### src/rtl/regfile_wb_arbiter_if.sv
// Writeback bus between the execute/memory requesters, decode's scoreboard
// queries and the register-file write port.
interface regfile_wb_arbiter_if #(
  parameter int XLEN = 32
);
  logic            alu_valid;
  logic            alu_ready;
  logic [4:0]      alu_rd;
  logic [XLEN-1:0] alu_xd;
  logic            mem_valid;
  logic            mem_ready;
  logic [4:0]      mem_rd;
  logic [XLEN-1:0] mem_xd;
  logic [4:0]      rd;
  logic [XLEN-1:0] xd;
  logic            rd_en;
  logic            sb_set_en;
  logic [4:0]      sb_set_rd;
  logic [4:0]      rs1;
  logic [4:0]      rs2;
  logic            rs1_busy;
  logic            rs2_busy;

  modport master (
    output alu_valid, alu_rd, alu_xd, mem_valid, mem_rd, mem_xd,
    output sb_set_en, sb_set_rd, rs1, rs2,
    input  alu_ready, mem_ready, rd, xd, rd_en, rs1_busy, rs2_busy
  );

  modport slave (
    input  alu_valid, alu_rd, alu_xd, mem_valid, mem_rd, mem_xd,
    input  sb_set_en, sb_set_rd, rs1, rs2,
    output alu_ready, mem_ready, rd, xd, rd_en, rs1_busy, rs2_busy
  );
endinterface

### src/rtl/regfile_wb_arbiter.sv
// Register-file writeback arbiter (mem priority, ALU anti-starvation) with a
// pending-write scoreboard. Optional macro WB_BYPASS_EN masks busy on same-cycle writeback.
module regfile_wb_arbiter #(
  parameter int XLEN     = 32,
  parameter int MAX_WAIT = 4
) (
  input  logic                 clk,
  input  logic                 reset,
  regfile_wb_arbiter_if.slave  bus
);

  localparam logic [3:0] MAX_WAIT_C = 4'(MAX_WAIT);

  function automatic logic [3:0] sat_inc(input logic [3:0] v);
    return (v >= MAX_WAIT_C) ? MAX_WAIT_C : v + 4'd1;
  endfunction

  function automatic logic [31:0] onehot(input logic [4:0] r);
    return 32'b1 << r;
  endfunction

  logic [3:0]      wait_q, wait_d;
  logic [4:0]      rd_q, rd_d;
  logic [XLEN-1:0] xd_q, xd_d;
  logic            rd_en_q, rd_en_d;
  logic [31:0]     pend_q, pend_d;

  logic            alu_gnt, mem_gnt, xfer;
  logic [4:0]      sel_rd;
  logic [XLEN-1:0] sel_xd;
  logic [31:0]     set_vec, clr_vec;
  logic            rs1_fwd, rs2_fwd;

  // Grant: ALU wins only when alone or after being refused MAX_WAIT times
  always_comb begin
    alu_gnt = 1'b0;
    mem_gnt = 1'b0;
    if (!reset) begin
      if (bus.alu_valid && (!bus.mem_valid || wait_q == MAX_WAIT_C))
        alu_gnt = 1'b1;
      else if (bus.mem_valid)
        mem_gnt = 1'b1;
    end
  end

  assign xfer   = alu_gnt | mem_gnt;
  assign sel_rd = alu_gnt ? bus.alu_rd : bus.mem_rd;
  assign sel_xd = alu_gnt ? bus.alu_xd : bus.mem_xd;

  always_comb begin
    wait_d  = 4'd0;
    rd_d    = rd_q;
    xd_d    = xd_q;
    rd_en_d = 1'b0;
    if (bus.alu_valid && !alu_gnt)
      wait_d = sat_inc(wait_q);
    if (xfer) begin
      rd_d    = sel_rd;
      xd_d    = sel_xd;
      rd_en_d = (sel_rd != 5'd0);
    end
  end

  // A fresh issue to the same register outranks the retiring write
  always_comb begin
    set_vec = bus.sb_set_en ? onehot(bus.sb_set_rd) : 32'd0;
    clr_vec = rd_en_q ? onehot(rd_q) : 32'd0;
    pend_d  = ((pend_q & ~clr_vec) | set_vec) & ~32'd1;
  end

  always_ff @(posedge clk) begin
    if (reset) begin
      wait_q  <= 4'd0;
      rd_q    <= 5'd0;
      xd_q    <= '0;
      rd_en_q <= 1'b0;
      pend_q  <= 32'd0;
    end else begin
      wait_q  <= wait_d;
      rd_q    <= rd_d;
      xd_q    <= xd_d;
      rd_en_q <= rd_en_d;
      pend_q  <= pend_d;
    end
  end

`ifdef WB_BYPASS_EN
  // Write-through register file lets decode read the value being written now
  assign rs1_fwd = rd_en_q && (rd_q == bus.rs1) && !(bus.sb_set_en && bus.sb_set_rd == bus.rs1);
  assign rs2_fwd = rd_en_q && (rd_q == bus.rs2) && !(bus.sb_set_en && bus.sb_set_rd == bus.rs2);
`else
  assign rs1_fwd = 1'b0;
  assign rs2_fwd = 1'b0;
`endif

  assign bus.alu_ready = alu_gnt;
  assign bus.mem_ready = mem_gnt;
  assign bus.rd        = rd_q;
  assign bus.xd        = xd_q;
  assign bus.rd_en     = rd_en_q;
  assign bus.rs1_busy  = pend_q[bus.rs1] && !rs1_fwd;
  assign bus.rs2_busy  = pend_q[bus.rs2] && !rs2_fwd;

endmodule

### src/flat_wrapper.sv
// flat-port wrapper written by rule: the top's interface ports become plain ports
module regfile_wb_arbiter_flat 
#(
  parameter int XLEN     = 32,
  parameter int MAX_WAIT = 4
)
  (clk, reset, bus_alu_valid, bus_alu_rd, bus_alu_xd, bus_mem_valid, bus_mem_rd, bus_mem_xd, bus_sb_set_en, bus_sb_set_rd, bus_rs1, bus_rs2, bus_alu_ready, bus_mem_ready, bus_rd, bus_xd, bus_rd_en, bus_rs1_busy, bus_rs2_busy);
  regfile_wb_arbiter_if #(.XLEN(XLEN)) bus_i ();
  input  logic clk;
  input  logic reset;
  input wire logic [$bits(bus_i.alu_valid)-1:0] bus_alu_valid;
  input wire logic [$bits(bus_i.alu_rd)-1:0] bus_alu_rd;
  input wire logic [$bits(bus_i.alu_xd)-1:0] bus_alu_xd;
  input wire logic [$bits(bus_i.mem_valid)-1:0] bus_mem_valid;
  input wire logic [$bits(bus_i.mem_rd)-1:0] bus_mem_rd;
  input wire logic [$bits(bus_i.mem_xd)-1:0] bus_mem_xd;
  input wire logic [$bits(bus_i.sb_set_en)-1:0] bus_sb_set_en;
  input wire logic [$bits(bus_i.sb_set_rd)-1:0] bus_sb_set_rd;
  input wire logic [$bits(bus_i.rs1)-1:0] bus_rs1;
  input wire logic [$bits(bus_i.rs2)-1:0] bus_rs2;
  output wire logic [$bits(bus_i.alu_ready)-1:0] bus_alu_ready;
  output wire logic [$bits(bus_i.mem_ready)-1:0] bus_mem_ready;
  output wire logic [$bits(bus_i.rd)-1:0] bus_rd;
  output wire logic [$bits(bus_i.xd)-1:0] bus_xd;
  output wire logic [$bits(bus_i.rd_en)-1:0] bus_rd_en;
  output wire logic [$bits(bus_i.rs1_busy)-1:0] bus_rs1_busy;
  output wire logic [$bits(bus_i.rs2_busy)-1:0] bus_rs2_busy;
  assign bus_i.alu_valid = bus_alu_valid;
  assign bus_i.alu_rd = bus_alu_rd;
  assign bus_i.alu_xd = bus_alu_xd;
  assign bus_i.mem_valid = bus_mem_valid;
  assign bus_i.mem_rd = bus_mem_rd;
  assign bus_i.mem_xd = bus_mem_xd;
  assign bus_i.sb_set_en = bus_sb_set_en;
  assign bus_i.sb_set_rd = bus_sb_set_rd;
  assign bus_i.rs1 = bus_rs1;
  assign bus_i.rs2 = bus_rs2;
  assign bus_alu_ready = bus_i.alu_ready;
  assign bus_mem_ready = bus_i.mem_ready;
  assign bus_rd = bus_i.rd;
  assign bus_xd = bus_i.xd;
  assign bus_rd_en = bus_i.rd_en;
  assign bus_rs1_busy = bus_i.rs1_busy;
  assign bus_rs2_busy = bus_i.rs2_busy;
  regfile_wb_arbiter #(.XLEN(XLEN), .MAX_WAIT(MAX_WAIT)) u_core (.clk(clk), .reset(reset), .bus(bus_i));
endmodule
### config.mk
export PLATFORM = ihp-sg13g2
export DESIGN_NAME = regfile_wb_arbiter_flat
export DESIGN_NICKNAME = d
export VERILOG_FILES = /design/src/rtl/regfile_wb_arbiter_if.sv /design/src/rtl/regfile_wb_arbiter.sv /design/src/flat_wrapper.sv
export SDC_FILE = /design/constraint.sdc
export NUM_CORES = 1
export LEC_CHECK = 0
export BUFFER_PORTS_ARGS = -buffer_cell sg13g2_buf_1
export CAP_MARGIN = 20
export CORE_ASPECT_RATIO = 1.75
export CORE_MARGIN = 17
export CORE_UTILIZATION = 45
export DETAILED_ROUTE_END_ITERATION = 12
export PLACE_DENSITY_LB_ADDON = 0.1
export SKIP_LAST_GASP = 1
export SLEW_MARGIN = 10
export SYNTH_ARGS = -nofsm -noshare
export SYNTH_HDL_FRONTEND = slang
export SYNTH_SLANG_ARGS = --single-unit
### constraint.sdc
create_clock -name clk -period 1.4 [get_ports clk]
set_clock_uncertainty 0.2 [all_clocks]
set_input_delay 0 -clock clk [delete_from_list [all_inputs] [get_ports clk]]
set_output_delay 0 -clock clk [all_outputs]
set_load 0.01 [all_outputs]
Word level (Yosys, flattened, before mapping)
Cells that the tools add are included.
{ "totals": {"reg_bits": 74, "output_inout_bits": 42, "word_cells": 43} }
{ "classes": {"addsub": 1, "magnitude_cmp": 3, "n_eq_ne": 1, "shifts": 2, "mux": 14, "bitwise_logic": 6, "n_reduce_logical": 9} }
{ "ops": {"columns": ["operator", "count"], "rows": [
  ["32-bit 2-to-1 mux", 3],
  ["1-bit by 5-bit << shifter with 32-bit output (first input constant)", 2],
  ["32-bit bitwise AND", 1],
  ["32-bit NOT", 1],
  ["32-bit bitwise OR", 1],
  ["5-bit by 6-bit < comparator with 1-bit output (second input constant)", 2],
  ["1-bit binary-select mux with 5-bit select", 2],
  ["1-bit 2-to-1 mux", 7],
  ["5-bit 2-to-1 mux", 1],
  ["5-bit nonzero test", 1],
  ["4-bit by 1-bit adder with 4-bit output (second input constant)", 1],
  ["4-bit by 3-bit == test with 1-bit output (second input constant)", 1],
  ["4-bit by 3-bit greater-or-equal comparator with 1-bit output (second input constant)", 1],
  ["2-bit OR reduction", 2],
  ["3-bit 2-to-1 mux", 1],
  ["3-bit OR reduction", 1],
  ["1-bit logical AND", 2],
  ["1-bit zero test", 2],
  ["1-bit NOT", 2],
  ["1-bit logical OR", 1],
  ["1-bit bitwise OR", 1]
]} }

Depth between registers and ports, before layout
Gate-level depths: netlist (run 1).
{ "logic_depth": {"ltp_word": 9, "ltp_mapped": 9} }

Worst setup path after synthesis (run 1)
No wires, ideal clock.
{ "synth_path": {"path_type": "flip-flop to flip-flop", "startpoint": "reg u_core.wait_q[1]", "endpoint": "reg u_core.xd_q[10], in the netlist u_core.bus.xd[10]", "setup_time_ps": 126, "arrival_time_ps": 898, "required_ps": 1074, "path_slack_ps": 176, "path_stages_with_launch": 9, "path_buffers": 3, "period_less_slack_ps": 1224, "cell_sequence": "dfrbpq_1 nor2_2 nand3_1 a21o_1 buf_4 buf_16 buf_16 mux2_1 a21oi_2"} }
{ "synth_between": {"elab_chain_cells": 6, "word_cells_on_any_way": 9, "cone_classes": "eq/ne (1); mux (5); bitwise (1); reduce/logical (2)"} }
{ "synth_lines": {"columns": ["item", "line", "rtl"], "rows": [
  ["start, declared", "regfile_wb_arbiter.sv:22", "logic [3:0] wait_q, wait_d;"],
  ["start signal, assigned", "regfile_wb_arbiter.sv:79", "wait_q <= wait_d;"],
  ["4-bit by 3-bit == test with 1-bit output *", "regfile_wb_arbiter.sv:39", "if (bus.alu_valid && (!bus.mem_valid || wait_q == MAX_WAIT_C))"],
  ["1-bit logical OR *", "regfile_wb_arbiter.sv:39", null],
  ["1-bit logical AND *", "regfile_wb_arbiter.sv:39", null],
  ["1-bit 2-to-1 mux", "regfile_wb_arbiter.sv:39", null],
  ["1-bit 2-to-1 mux", "regfile_wb_arbiter.sv:38", "if (!reset) begin"],
  ["32-bit 2-to-1 mux or 1-bit bitwise OR (tied branches)", "regfile_wb_arbiter.sv:48, regfile_wb_arbiter.sv:46", null],
  ["end signal, assigned", "regfile_wb_arbiter.sv:75", "xd_q <= '0;"],
  ["end signal, assigned", "regfile_wb_arbiter.sv:81", "xd_q <= xd_d;"],
  ["end, declared", "regfile_wb_arbiter.sv:24", "logic [XLEN-1:0] xd_q, xd_d;"]
]} }
Mark *: on every way between the ends. The rest lies on a longest branch, timed or not.
A chain may end at the register's enable or synchronous reset.

Worst setup path in the final report (run 1)
{ "layout_path": {"startpoint": "in bus_sb_set_rd[4]", "endpoint": "reg u_core.pend_q[5]"} }
{ "layout_between": {"elab_chain_cells": 3} }
{ "layout_lines": {"columns": ["item", "line", "rtl"], "rows": [
  ["start, declared", "flat_wrapper.sv:18", "input wire logic [$bits(bus_i.sb_set_rd)-1:0] bus_sb_set_rd;"],
  ["1-bit by 5-bit << shifter with 32-bit output", "regfile_wb_arbiter.sv:19", "return 32'b1 << r;"],
  ["32-bit 2-to-1 mux", "regfile_wb_arbiter.sv:66", "set_vec = bus.sb_set_en ? onehot(bus.sb_set_rd) : 32'd0;"],
  ["32-bit bitwise OR", "regfile_wb_arbiter.sv:68", "pend_d = ((pend_q & ~clr_vec) | set_vec) & ~32'd1;"],
  ["end signal, assigned", "regfile_wb_arbiter.sv:83", "pend_q <= pend_d;"],
  ["end, declared", "regfile_wb_arbiter.sv:26", "logic [31:0] pend_q, pend_d;"]
]} }
No other way between the ends.

==> results of run 1 <==
power groups by stage:
stage | Combinational [W] | Sequential (W) | Clock [W]
after CTS | 0.000672 | 0.00298 | 0.00248
after detailed placement | 0.000527 | 0.00300 | 0
final | 0.000694 | 0.00298 | 0.00244
after floorplan | 0.000327 | 0.00300 | 0
after global routing | 0.000752 | 0.00299 | 0.00255
after global placement | 0.000516 | 0.00300 | 0
area by class of cell:
type,count,area share
Sequential cell,73,0.304
Multi-Input combinational cell,302,0.303
Timing Repair Buffer,272,0.243
Clock buffer,17,0.0637
Tie cell,74,0.0457
Inverter,80,0.0372
Clock inverter,7,0.00324
worst register-to-register path, stage by stage, from the launching register on:
cell	delay (ps)
dfrbpq_2	190
nor2_2	70
nand3_1	100
a21o_1	160
buf_8	100
buf_1	70
buf_4	90
mux2_1	140
a21oi_1	80
path summary, 6_finish.rpt:
path,startpoint,endpoint,cells after the start
worst max register to register,u_core.wait_q[0],u_core.bus.rd[1],8
worst min-delay path,bus_alu_valid,u_core.bus.xd[21],5
worst min register to register,u_core.wait_q[3],u_core.wait_q[1],1
worst max-delay path,bus_sb_set_rd[4],u_core.pend_q[5],7
sequential cells by signal, indices dropped and copies added, names as in the netlist:
signal / flops
u_core.bus.rd: 5
u_core.bus.rd_en: 1
u_core.bus.xd: 32
u_core.pend_q: 31
u_core.wait_q: 4
cells by family after synthesis:
| group | count (synthesis) | synth area share |
|---|---|---|
| other | 2 | 0.00182 |
| buffers and inverters | 117 | 0.103 |
| AOI/OAI and AO/OA | 129 | 0.159 |
| xor gates and xnor gates | 1 | 0.00182 |
| DFF | 73 | 0.449 |
| muxes | 59 | 0.167 |
| and+or+nand+nor | 113 | 0.118 |
layout by cell type, fill, tap and decap left out, types with 4 or more instances in the layout:
master,instances
a21oi_1,46
a21oi_2,9
a22oi_1,16
buf_1,170
buf_16,16
buf_2,7
buf_4,4
buf_8,4
dfrbpq_1,71
dlygate4sd3_1,86
inv_1,86
mux2_1,46
mux4_1,13
nand2_1,34
nand2b_1,6
nand3_1,14
nor2_1,27
nor2b_1,7
nor3_1,8
o21ai_1,54
tiehi,73
what timing repair did:
item,4_1_cts,5_1_grt
gates resized for setup,1,10
pin swaps,0,3
setup buffers,0,5
hold endpoints to repair,72,0
endpoints found under the setup margin,1,23
hold buffers,89,0
metrics by stage:
| step | util | std cells | area, µm² |
|---|---|---|---|
| after detailed placement | 0.546 | 708 | 9470 |
| after CTS | 0.675 | 821 | 11700 |
| final | 0.678 | 825 | 11800 |
| after floorplan | - | 566 | 8490 |
| after global routing | 0.678 | 825 | 11800 |
| after global placement | 0.546 | 708 | 9470 |
metal layers:
metal	track usage	routed length [µm]
Metal2	0.282	12100
Metal3	0.136	7650
Metal4	0.00144	782
Metal5	0	0
==> results.txt, run 1 <==
The fraction of power consumed by sequential logic is 0.488. The synthesized area came out at 0.00797 mm². The endpoint required time on the critical path is 1370 ps.

The run finished, with violations left. The final reports fail on max-fanout violations. The kind of critical path is in2reg. The first detailed-routing pass took 4 iterations.

The number of nets in the layout came out at 914. The maximum frequency from static timing analysis is 753 MHz. The most common cell in the synthesized netlist is inv_1. The TritonCTS sink count came out at 73. Summed over all nets, the half-perimeter wirelength after detailed placement is 15100 µm.

The final hold slack came out at 14.1 ps. The largest fanout on the critical path came out at 4. Grouping stages by cell kind, the critical path spends the most delay in buffers and inverters.

The total count of hold-check failures in the final report is 0. For this run, the number of Yosys warnings is 1. The master cell of the clock root buffer is buf_8. Setup violations remaining at the end of the flow were counted as 0.

The clock share of power is 0.399. The leftover overflow at the end of global routing is 0. Before CTS, the worst setup slack after placement is 71.9 ps. The number of clock buffers inserted by TritonCTS is 17. TritonCTS built the clock tree. Counting flops and latches in the post-synthesis netlist gives 73.

The kind of end point of the critical path is a flip-flop. At the worst endpoint, the arrival time is 1290 ps. The proportion of synthesized chip area in sequential cells is 0.449. The horizontal die dimension is 135 µm. The latest clock arrival within the worst-skew pair came out at 290 ps.

In this run the power spent charging and discharging nets is 0.00108 W. The maximum number of pins on one net before global-route repair came out at 17. The via count of the first global-routing pass is 4465. In the global route stage, overall resource usage came out at 0.101. The detail-routed via count per cell is 5.47.

Of all cell types, the one taking the most synthesized area is dfrbpq_1. The total design power came out at 0.00611 W. The standby leakage power came out at 442 nW.

The number of core rows came out at 46. The classification of the worst-slack hold path is in2reg. The die height is 210 µm. The largest voltage drop on the vdd net is 8.12 mV. The violation count after the first detailed-route iteration came out at 325. Among all stages on the critical path, the largest delay is contributed by dlygate4sd3_1. The clock period minus worst slack is 1330 ps. The detail route stage leaves a number of antenna-violating nets equal to 0. The count of buffers added on input and output ports is 135. For this design the ratio of total power to cell area is 520 mW/mm². In the post-route analysis, the smallest setup slack over all paths is 72.6 ps.

The mean routed wirelength per cell is 24.9 µm. The area share of the leading cell type in the synthesized netlist is 0.449. The number of distinct library cell variants in the gate-level netlist after synthesis came out at 31. The global-route wire length before repair came out at 31700 µm. The count of fill cells added during filler insertion is 817. After floorplanning, the core was sized to cover 0.0174 mm².

Across the whole layout, storage elements account for 0.00358 mm². After detailed routing, the total wire length is 20600 µm. The max-capacitance violation count came out at 0. The total die area came out at 0.0283 mm². The initial utilization of the core area, before any placement, comes to 0.459. In the synthesized netlist the dominant register cell turns out to be dfrbpq_1. The max-fanout violation count came to 1. The relative contribution of combinational cells to total power came out at 0.114. The total area of multi-input combinational cells is 0.00356 mm². The share of final-layout standard cells stronger than drive strength 1 came out at 0.0582. The maximum buffer depth of the clock tree came out at 2. Adding up every negative setup slack in the final design gives 0 ps. The delay contributed by the slowest stage of the critical path came out at 400 ps.

The count of vias placed by the detailed router came out at 4511. The commonest cells after synthesis are inv_1 (79), dfrbpq_1 (73), o21ai_1 (54), a21oi_1 (46), mux2_1 (46). The signal on the critical path passes through dlygate4sd3_1, buf_1, nand2b_1, nor2_1, nand2_1, dlygate4sd3_1, a21oi_1.

Synthesis produced 494 cells. Of the available clock period, the critical path in the final layout requires 0.948. The startpoint class of the critical path is a primary input. During tapcell insertion the tool placed 0 well taps. Of the total power, the share spent switching nets is 0.177. Across all register-to-register paths, the minimum setup slack is 90 ps. The number of max-slew violations in the final report came out at 0. The initial antenna violation count came out at 0. Yosys attributes the largest share of cell area to dfrbpq_1 (45%), mux2_1 (10%), mux4_1 (6.2%), o21ai_1 (6.1%), inv_1 (5.4%).

The H-tree level count is 4. The top-level port count came out at 136. The cell that appears most often on the critical path is dlygate4sd3_1.

The per-instance average area after synthesis is 16.1 µm². From synthesis to final layout, the design area changed by 47.7%. The clock input transition at the sequential cells of the worst setup and hold paths is 30 ps.

The number of remaining DRC errors is 0. The antenna diode count is 0. The internal power component is 0.00503 W.

The slew at the pin with the worst max-slew slack came out at 409 ps. The sum of buffers and inverters on the critical path came out at 3. The relative slew slack came out at 0.837. The routability congestion estimate from global placement came out at 0.579.
Power figures use the tool's default switching activity.
==> run 2, diff against run 1 <==
ABC_AREA = 1   (was unset)
==> results.txt, run 2 <==
The largest fanout on the critical path came out at 8. The number of placed instances, taps included, is 811. The tree is rooted in a buf_8. The tightest min-delay check is of the in2reg type. The initial core utilization came out at 0.459. The number of warnings printed during yosys synthesis is 1.

Of the total synthesized cell area, the portion taken by AND, OR, NAND and NOR gates is 0.265. The per-instance average area after synthesis is 14.3 µm². At the later pin of the worst-skew pair, clock insertion delay measures 290 ps.

In the final layout, the share of cells above drive strength 1 is 0.0849. The flow ran to the end, but the final reports show violations. Sorting the synthesized cells by area gives the leading types as dfrbpq_1 (43%), o21ai_1 (11%), a21oi_1 (8.8%), nand2_1 (7.7%), nand3_1 (6.7%). The clock input transition at the sequential cells of the worst setup and hold paths came out at 30 ps. The total length of routed wires is 23800 µm. The count of buffers from port buffering is 135. For this design, the sink count on the clock tree is 73. At the end of routability-driven placement, the weighted congestion stood at 0.609. The top-level port count is 136. The post-route fraction of the period consumed by the critical path came out at 0.957.

TritonCTS built the clock tree. Sorting the synthesized cells by how often they occur yields o21ai_1 (103), nand2_1 (89), a21oi_1 (81), dfrbpq_1 (73), nand3_1 (62). Across all layers, the routed design uses 5415 vias. The maximum buffer depth of the clock tree is 2. The H-tree level count came out at 4. The Metal3 global-route usage came out at 0.143. The slew at the pin with the worst max-slew slack is 355 ps.

The compound-gate portion of the synthesized area was 0.199. The final core utilization came out at 0.670. The number of clock buffers inserted by TritonCTS came out at 17. The max-capacitance violation count is 0. The largest family of logic cells by synthesized area is simple AND/OR/NAND/NOR gates.

The number of nets in the layout is 1031. The most common flop cell mapped by yosys is dfrbpq_1. The number of core rows came out at 47. The share of the Yosys chip area taken by registers is 0.427.

The maximum frequency from static timing analysis came out at 746 MHz. The register-to-register setup slack is 60 ps. The synthesized area is 0.00838 mm².

Setup violations remaining at the end of the flow were counted as 0. The Metal4 global-route usage is 0.0160. Of the total synthesized cell area, the portion taken by XOR and XNOR cells is 0.

The area share of the leading cell type in the synthesized netlist came out at 0.427. The layout has 907 filler cells. The die is 214 µm tall. Compared with the post-synthesis result, the final layout area differs by 46.1%. The global-route wire length before repair came out at 35900 µm.

The total die area came out at 0.0294 mm². The HPWL after detailed placement came out at 17500 µm. The leading cell type by number of instances after synthesis is o21ai_1. The checks that failed: negative hold slack, max-fanout violations. The worst path setup slack after routing came out at 60.1 ps. The pre-CTS worst setup slack came out at 127 ps.

The cell taking the most area after synthesis is dfrbpq_1. The via count of the first global-routing pass is 5238. The leftover overflow at the end of global routing came out at 0. The total power per unit cell area is 507 mW/mm². The relative slew slack is 0.858.

The core region is 0.0182 mm². The arrival time of data at the critical path endpoint is 1300 ps. After detailed routing, the number of vias per cell comes to 5.75.

The initial antenna violation count came out at 0. The worst setup path is launched from a flip-flop. Setup repair after global routing could not meet its margin everywhere.

Entering global routing, the biggest net connects 17 pins. In the layout the commonest cells are buf_1 (193), o21ai_1 (103), dlygate4sd3_1 (95), nand2_1 (87), a21oi_1 (81). The number of remaining DRC errors came out at 0. The gate count of the mapped netlist came out at 587. Before antenna repair, the detailed router went through 4 iterations.

The number of non-filler instances in the completed layout is 942. The register with the most flip-flops in the layout has 32 of them. The count of nets left with antenna violations after detail routing came out at 0. The flow inserted 0 tap cells. Adding up every negative setup slack in the final design gives 0 ps. The max-fanout violation count is 1. The number of distinct library cell variants in the gate-level netlist after synthesis is 27. The mean routed wirelength per cell came out at 25.2 µm.

The global-route Metal2 utilization is 0.314. The all-layer global routing usage is 0.111. The largest voltage drop on the vdd net is 6.40 mV. The number of max-slew violations in the final report is 0. The clock period minus worst slack is 1340 ps.

The most common library cell in the layout ignoring fill and taps is buf_1. The layer flagged by global routing as most heavily used is Metal2. The share of synthesized area spent on multiplexers came out at 0. The endpoint required time on the critical path came out at 1360 ps. The kind of critical path is reg2reg.

The horizontal die dimension came out at 137 µm. In this run, synthesis produced a sequential element count of 73. STA classifies the critical path endpoint as a flip-flop. The antenna diode count is 0. The standby leakage power is 471 nW. The tightest hold path in the finished design has a slack of -148 ps. The total count of hold-check failures in the final report is 10. The violation count after the first detailed-route iteration is 312.
-- run 2: changes by cell type after synthesis, sizes merged, moves of 43 or more --
cell / before / now
inv: 80 / 34
mux2: 46 / 0
nand3: 14 / 62
nand2b: 6 / 49
nand2: 34 / 95
o21ai: 54 / 103
-- run 2: timing repair --
action / in CTS / in global routing
setup endpoints to repair: 0 / 5
endpoints found under the hold margin: 72 / 10
setup buffers: 0 / 12
resized for setup: 0 / 16
hold buffers: 96 / 1
-- run 2: worst paths after layout --
kind | endpoint | startpoint | cells after the start
max reg2reg | u_core.bus.xd[20] | u_core.wait_q[2] | 11
max | u_core.bus.xd[20] | u_core.wait_q[2] | 11
min reg2reg | u_core.wait_q[0] | u_core.wait_q[2] | 1
min | u_core.pend_q[14] | bus_sb_set_rd[0] | 4
-- run 2: metrics by stage --
stage               area [µm²]  power [W]
finish                   12200    0.00621
global route             12200    0.00642
CTS                      12100    0.00621
floorplan                 8900    0.00340
detailed placement        9750    0.00361
global placement          9750    0.00360
-- run 2: cell families after synthesis --
| group | after synthesis |
|---|---|
| simple gates | 246 |
| compound gates | 184 |
| buf+inv | 82 |
| flops | 73 |
| other cells | 2 |
-- run 2: final cells by class --
| type | instances | area, µm² | area share |
|---|---|---|---|
| repair buffers | 307 | 3210 | 0.262 |
| clock inverters | 7 | 38.1 | 0.00311 |
| inverters | 34 | 212 | 0.0174 |
| clock buffers | 17 | 749 | 0.0613 |
| flip-flops and latches | 73 | 3590 | 0.293 |
| tie cells | 74 | 537 | 0.0439 |
| multi-input cells | 430 | 3900 | 0.319 |
-- run 2: worst max-delay path, stage by stage (launching register included) --
cell and delay (ps):
dfrbpq_2 190, inv_2 30, nor2_2 50, nand2_2 60, nand2_2 40, nand2_2 110
buf_1 100, buf_4 90, buf_1 120, nand2b_1 70, o21ai_1 70, a21oi_1 80
-- run 2: layer usage --
metal   part of all wire  up-vias  wire length [µm]
Metal1                 -     2682                 -
Metal2              0.53     2435             12500
Metal3              0.37      293              8890
Metal4              0.10        5              2390
Metal5           0.00029        -                 7
-- run 2: where the power goes --
part | internal (W) | switching, W
clock | 0.00172 | 0.000705
combinational | 0.000373 | 0.000408
sequential | 0.00295 | 0.0000494
total | 0.00504 | 0.00116
==> run 3, diff against run 2 <==
GPL_TIMING_DRIVEN = 0   (was unset)
RECOVER_POWER = 50   (was unset)
==> results.txt, run 3 (synthesis results as in run 2) <==
The final hold slack came out at -14.6 ps. The post-route fraction of the period consumed by the critical path came out at 1.05. The die height is 214 µm. The clock input transition at the sequential cells of the worst setup and hold paths came out at 30 ps.

The final core utilization is 0.705. The worst hold path begins at bus_mem_valid. The flip-flop count of the largest register after layout is 32.

The total die area is 0.0294 mm². The final layout contains routed wiring with a total length of 26800 µm. At the pin with the least slew margin, the transition time is 417 ps. The initial antenna violation count is 0. The number of remaining DRC errors came out at 0.

The topmost layer with routed signal wires is Metal4. The run finished, with violations left. The worst path setup slack after routing is -70.3 ps. The Metal2 routed wirelength after detailed routing came out at 13600 µm. Walking the worst path, the cells encountered are nor2_2, nand2_2, nand2_2, nand2_2, buf_2, buf_4, buf_2, o21ai_1, a21oi_1. The top-level port count is 136. Across every metal layer, demand over resource in global routing totals 0.122. The maximum buffer depth of the clock tree is 2. The routability congestion estimate from global placement came out at 0.590. For this configuration, the core starts out at a cell density of 0.459. TritonCTS built the clock tree. The total design power came out at 0.00634 W. The wire length on Metal3 came out at 9750 µm. The routed length on Metal4 came out at 3420 µm. STA classifies the critical path startpoint as a flip-flop. The first global-routing pass estimated 39000 µm of wire.

Power spread over the standard cell area amounts to 493 mW/mm². In the layout the commonest cells are buf_1 (179), o21ai_1 (103), dlygate4sd3_1 (93), nand2_1 (87), a21oi_1 (80). The number of nets in the layout came out at 1046.

The number of tap cells added at floorplan came out at 0. The critical path is of the reg2reg type. Once detail routing completed, the nets flagged for antenna violations numbered 0. The horizontal die dimension came out at 137 µm.

The mean routed wirelength per cell is 28.0 µm. In this run the tightest slew margin relative to its limit is 0.834. The clock period minus worst slack came out at 1470 ps.

The total count of hold-check failures in the final report is 3. Before antenna repair, the detailed router went through 4 iterations. 0 antenna diodes ended up in the layout. The total of endpoints with negative setup slack in the final report came out at 5. The largest voltage drop on the vdd net came out at 9.69 mV. The post-synthesis to final-layout area growth is 53.5%. The latest clock arrival within the worst-skew pair is 290 ps. The number of core rows is 47. The total area inside the core boundary comes to 0.0182 mm². In the routed layout, each cell is associated on average with a via count of 5.99. The violation count after the first detailed-route iteration came out at 571.

The arrival time of data at the critical path endpoint is 1430 ps. The HPWL after detailed placement is 19000 µm. The detailed router placed 5729 vias in this run. The classification of the worst-slack hold path is in2reg. The most numerous cell type found on the critical path is nand2_2. Max-cap violations in this run came to 0. The critical path launch point is u_core.wait_q[1]. The worst register-to-register path begins at u_core.wait_q[1]. The count of buffers from port buffering came out at 126. The standby leakage power is 452 nW. The number of max-slew violations in the final report is 0. The via count of the first global-routing pass came out at 5535. The delay contributed by the slowest stage of the critical path came out at 190 ps. The H-tree level count came out at 4. Leaving out fill and tap cells, the most frequent cell in the layout is buf_1.

The TritonCTS sink count is 73. The count of fill cells added during filler insertion is 840. Setup repair after global routing could not meet its margin everywhere. Of all nets on the critical path, the largest fanout is 8.

The cell sitting at the root of the clock tree is a buf_8. The largest individual stage delay along the critical path comes from the cell dfrbpq_2. The max-fanout violation count came out at 1.

The share of final-layout standard cells stronger than drive strength 1 came out at 0.118. The setup TNS is -123 ps. The maximum frequency from static timing analysis is 680 MHz. The register-to-register setup slack is -70 ps. The maximum number of pins on one net before global-route repair came out at 17. STA classifies the critical path endpoint as a flip-flop.

The leftover overflow at the end of global routing came out at 0. The checks that failed: negative hold slack, max-fanout violations, negative setup slack. Buffers inserted during clock tree synthesis total 17. STA puts the critical path data required time at 1360 ps.
## run 3: final cells by class
type	instances	area, µm²	share of cell area
flip-flops and latches	73	3590	0.279
multi-input cells	430	3910	0.304
repair buffers	275	3160	0.246
clock buffers	17	749	0.0583
tie cells	74	537	0.0418
inverters	34	210	0.0164
plain buffers	47	660	0.0514
clock inverters	7	38.1	0.00296
## run 3: worst max-delay path: cells and delay by family, from the launching register on
kind / cells / cell delay (ps)
buf+inv: 3 / 340
compound gates: 2 / 310
simple gates: 4 / 280
flops: 1 / 190
## run 3: report_power, final
| part | switching, W | internal [W] |
|---|---|---|
| logic | 0.000465 | 0.000437 |
| clock network | 0.000721 | 0.00172 |
| registers | 0.0000459 | 0.00295 |
| total | 0.00123 | 0.00511 |
## run 3: metrics by stage
| stage | cell area, µm² | cells | setup slack [ps] |
|---|---|---|---|
| 2_1_floorplan | 8900 | 659 | 271 |
| 3_3_place_gp | 9810 | 785 | 152 |
| 3_5_place_dp | 10100 | 822 | -531 |
| 4_1_cts | 12600 | 949 | -27.0 |
| 5_1_grt | 12900 | 957 | -125 |
| 6_report | 12900 | 957 | -70.3 |
## run 3: final timing paths
kind / to / cells past startpoint
hold reg to reg: u_core.wait_q[0] / 1
setup / recovery: u_core.bus.xd[18] / 9
setup reg to reg: u_core.bus.xd[18] / 9
hold / removal: u_core.bus.rd[4] / 6
## run 3: repair_timing
action,CTS,global route
endpoints found under the hold margin,72,0
cloned,0,0
hold buffers,93,0
pin swaps,5,13
setup endpoints to repair,32,51
resized for setup,16,37
setup buffers,10,9
## run 3: layer usage
layer / vias to the layer above / track usage
Metal5: - / 0
Metal4: 0 / 0.0235
Metal3: 397 / 0.152
Metal2: 2613 / 0.343
Metal1: 2719 / -
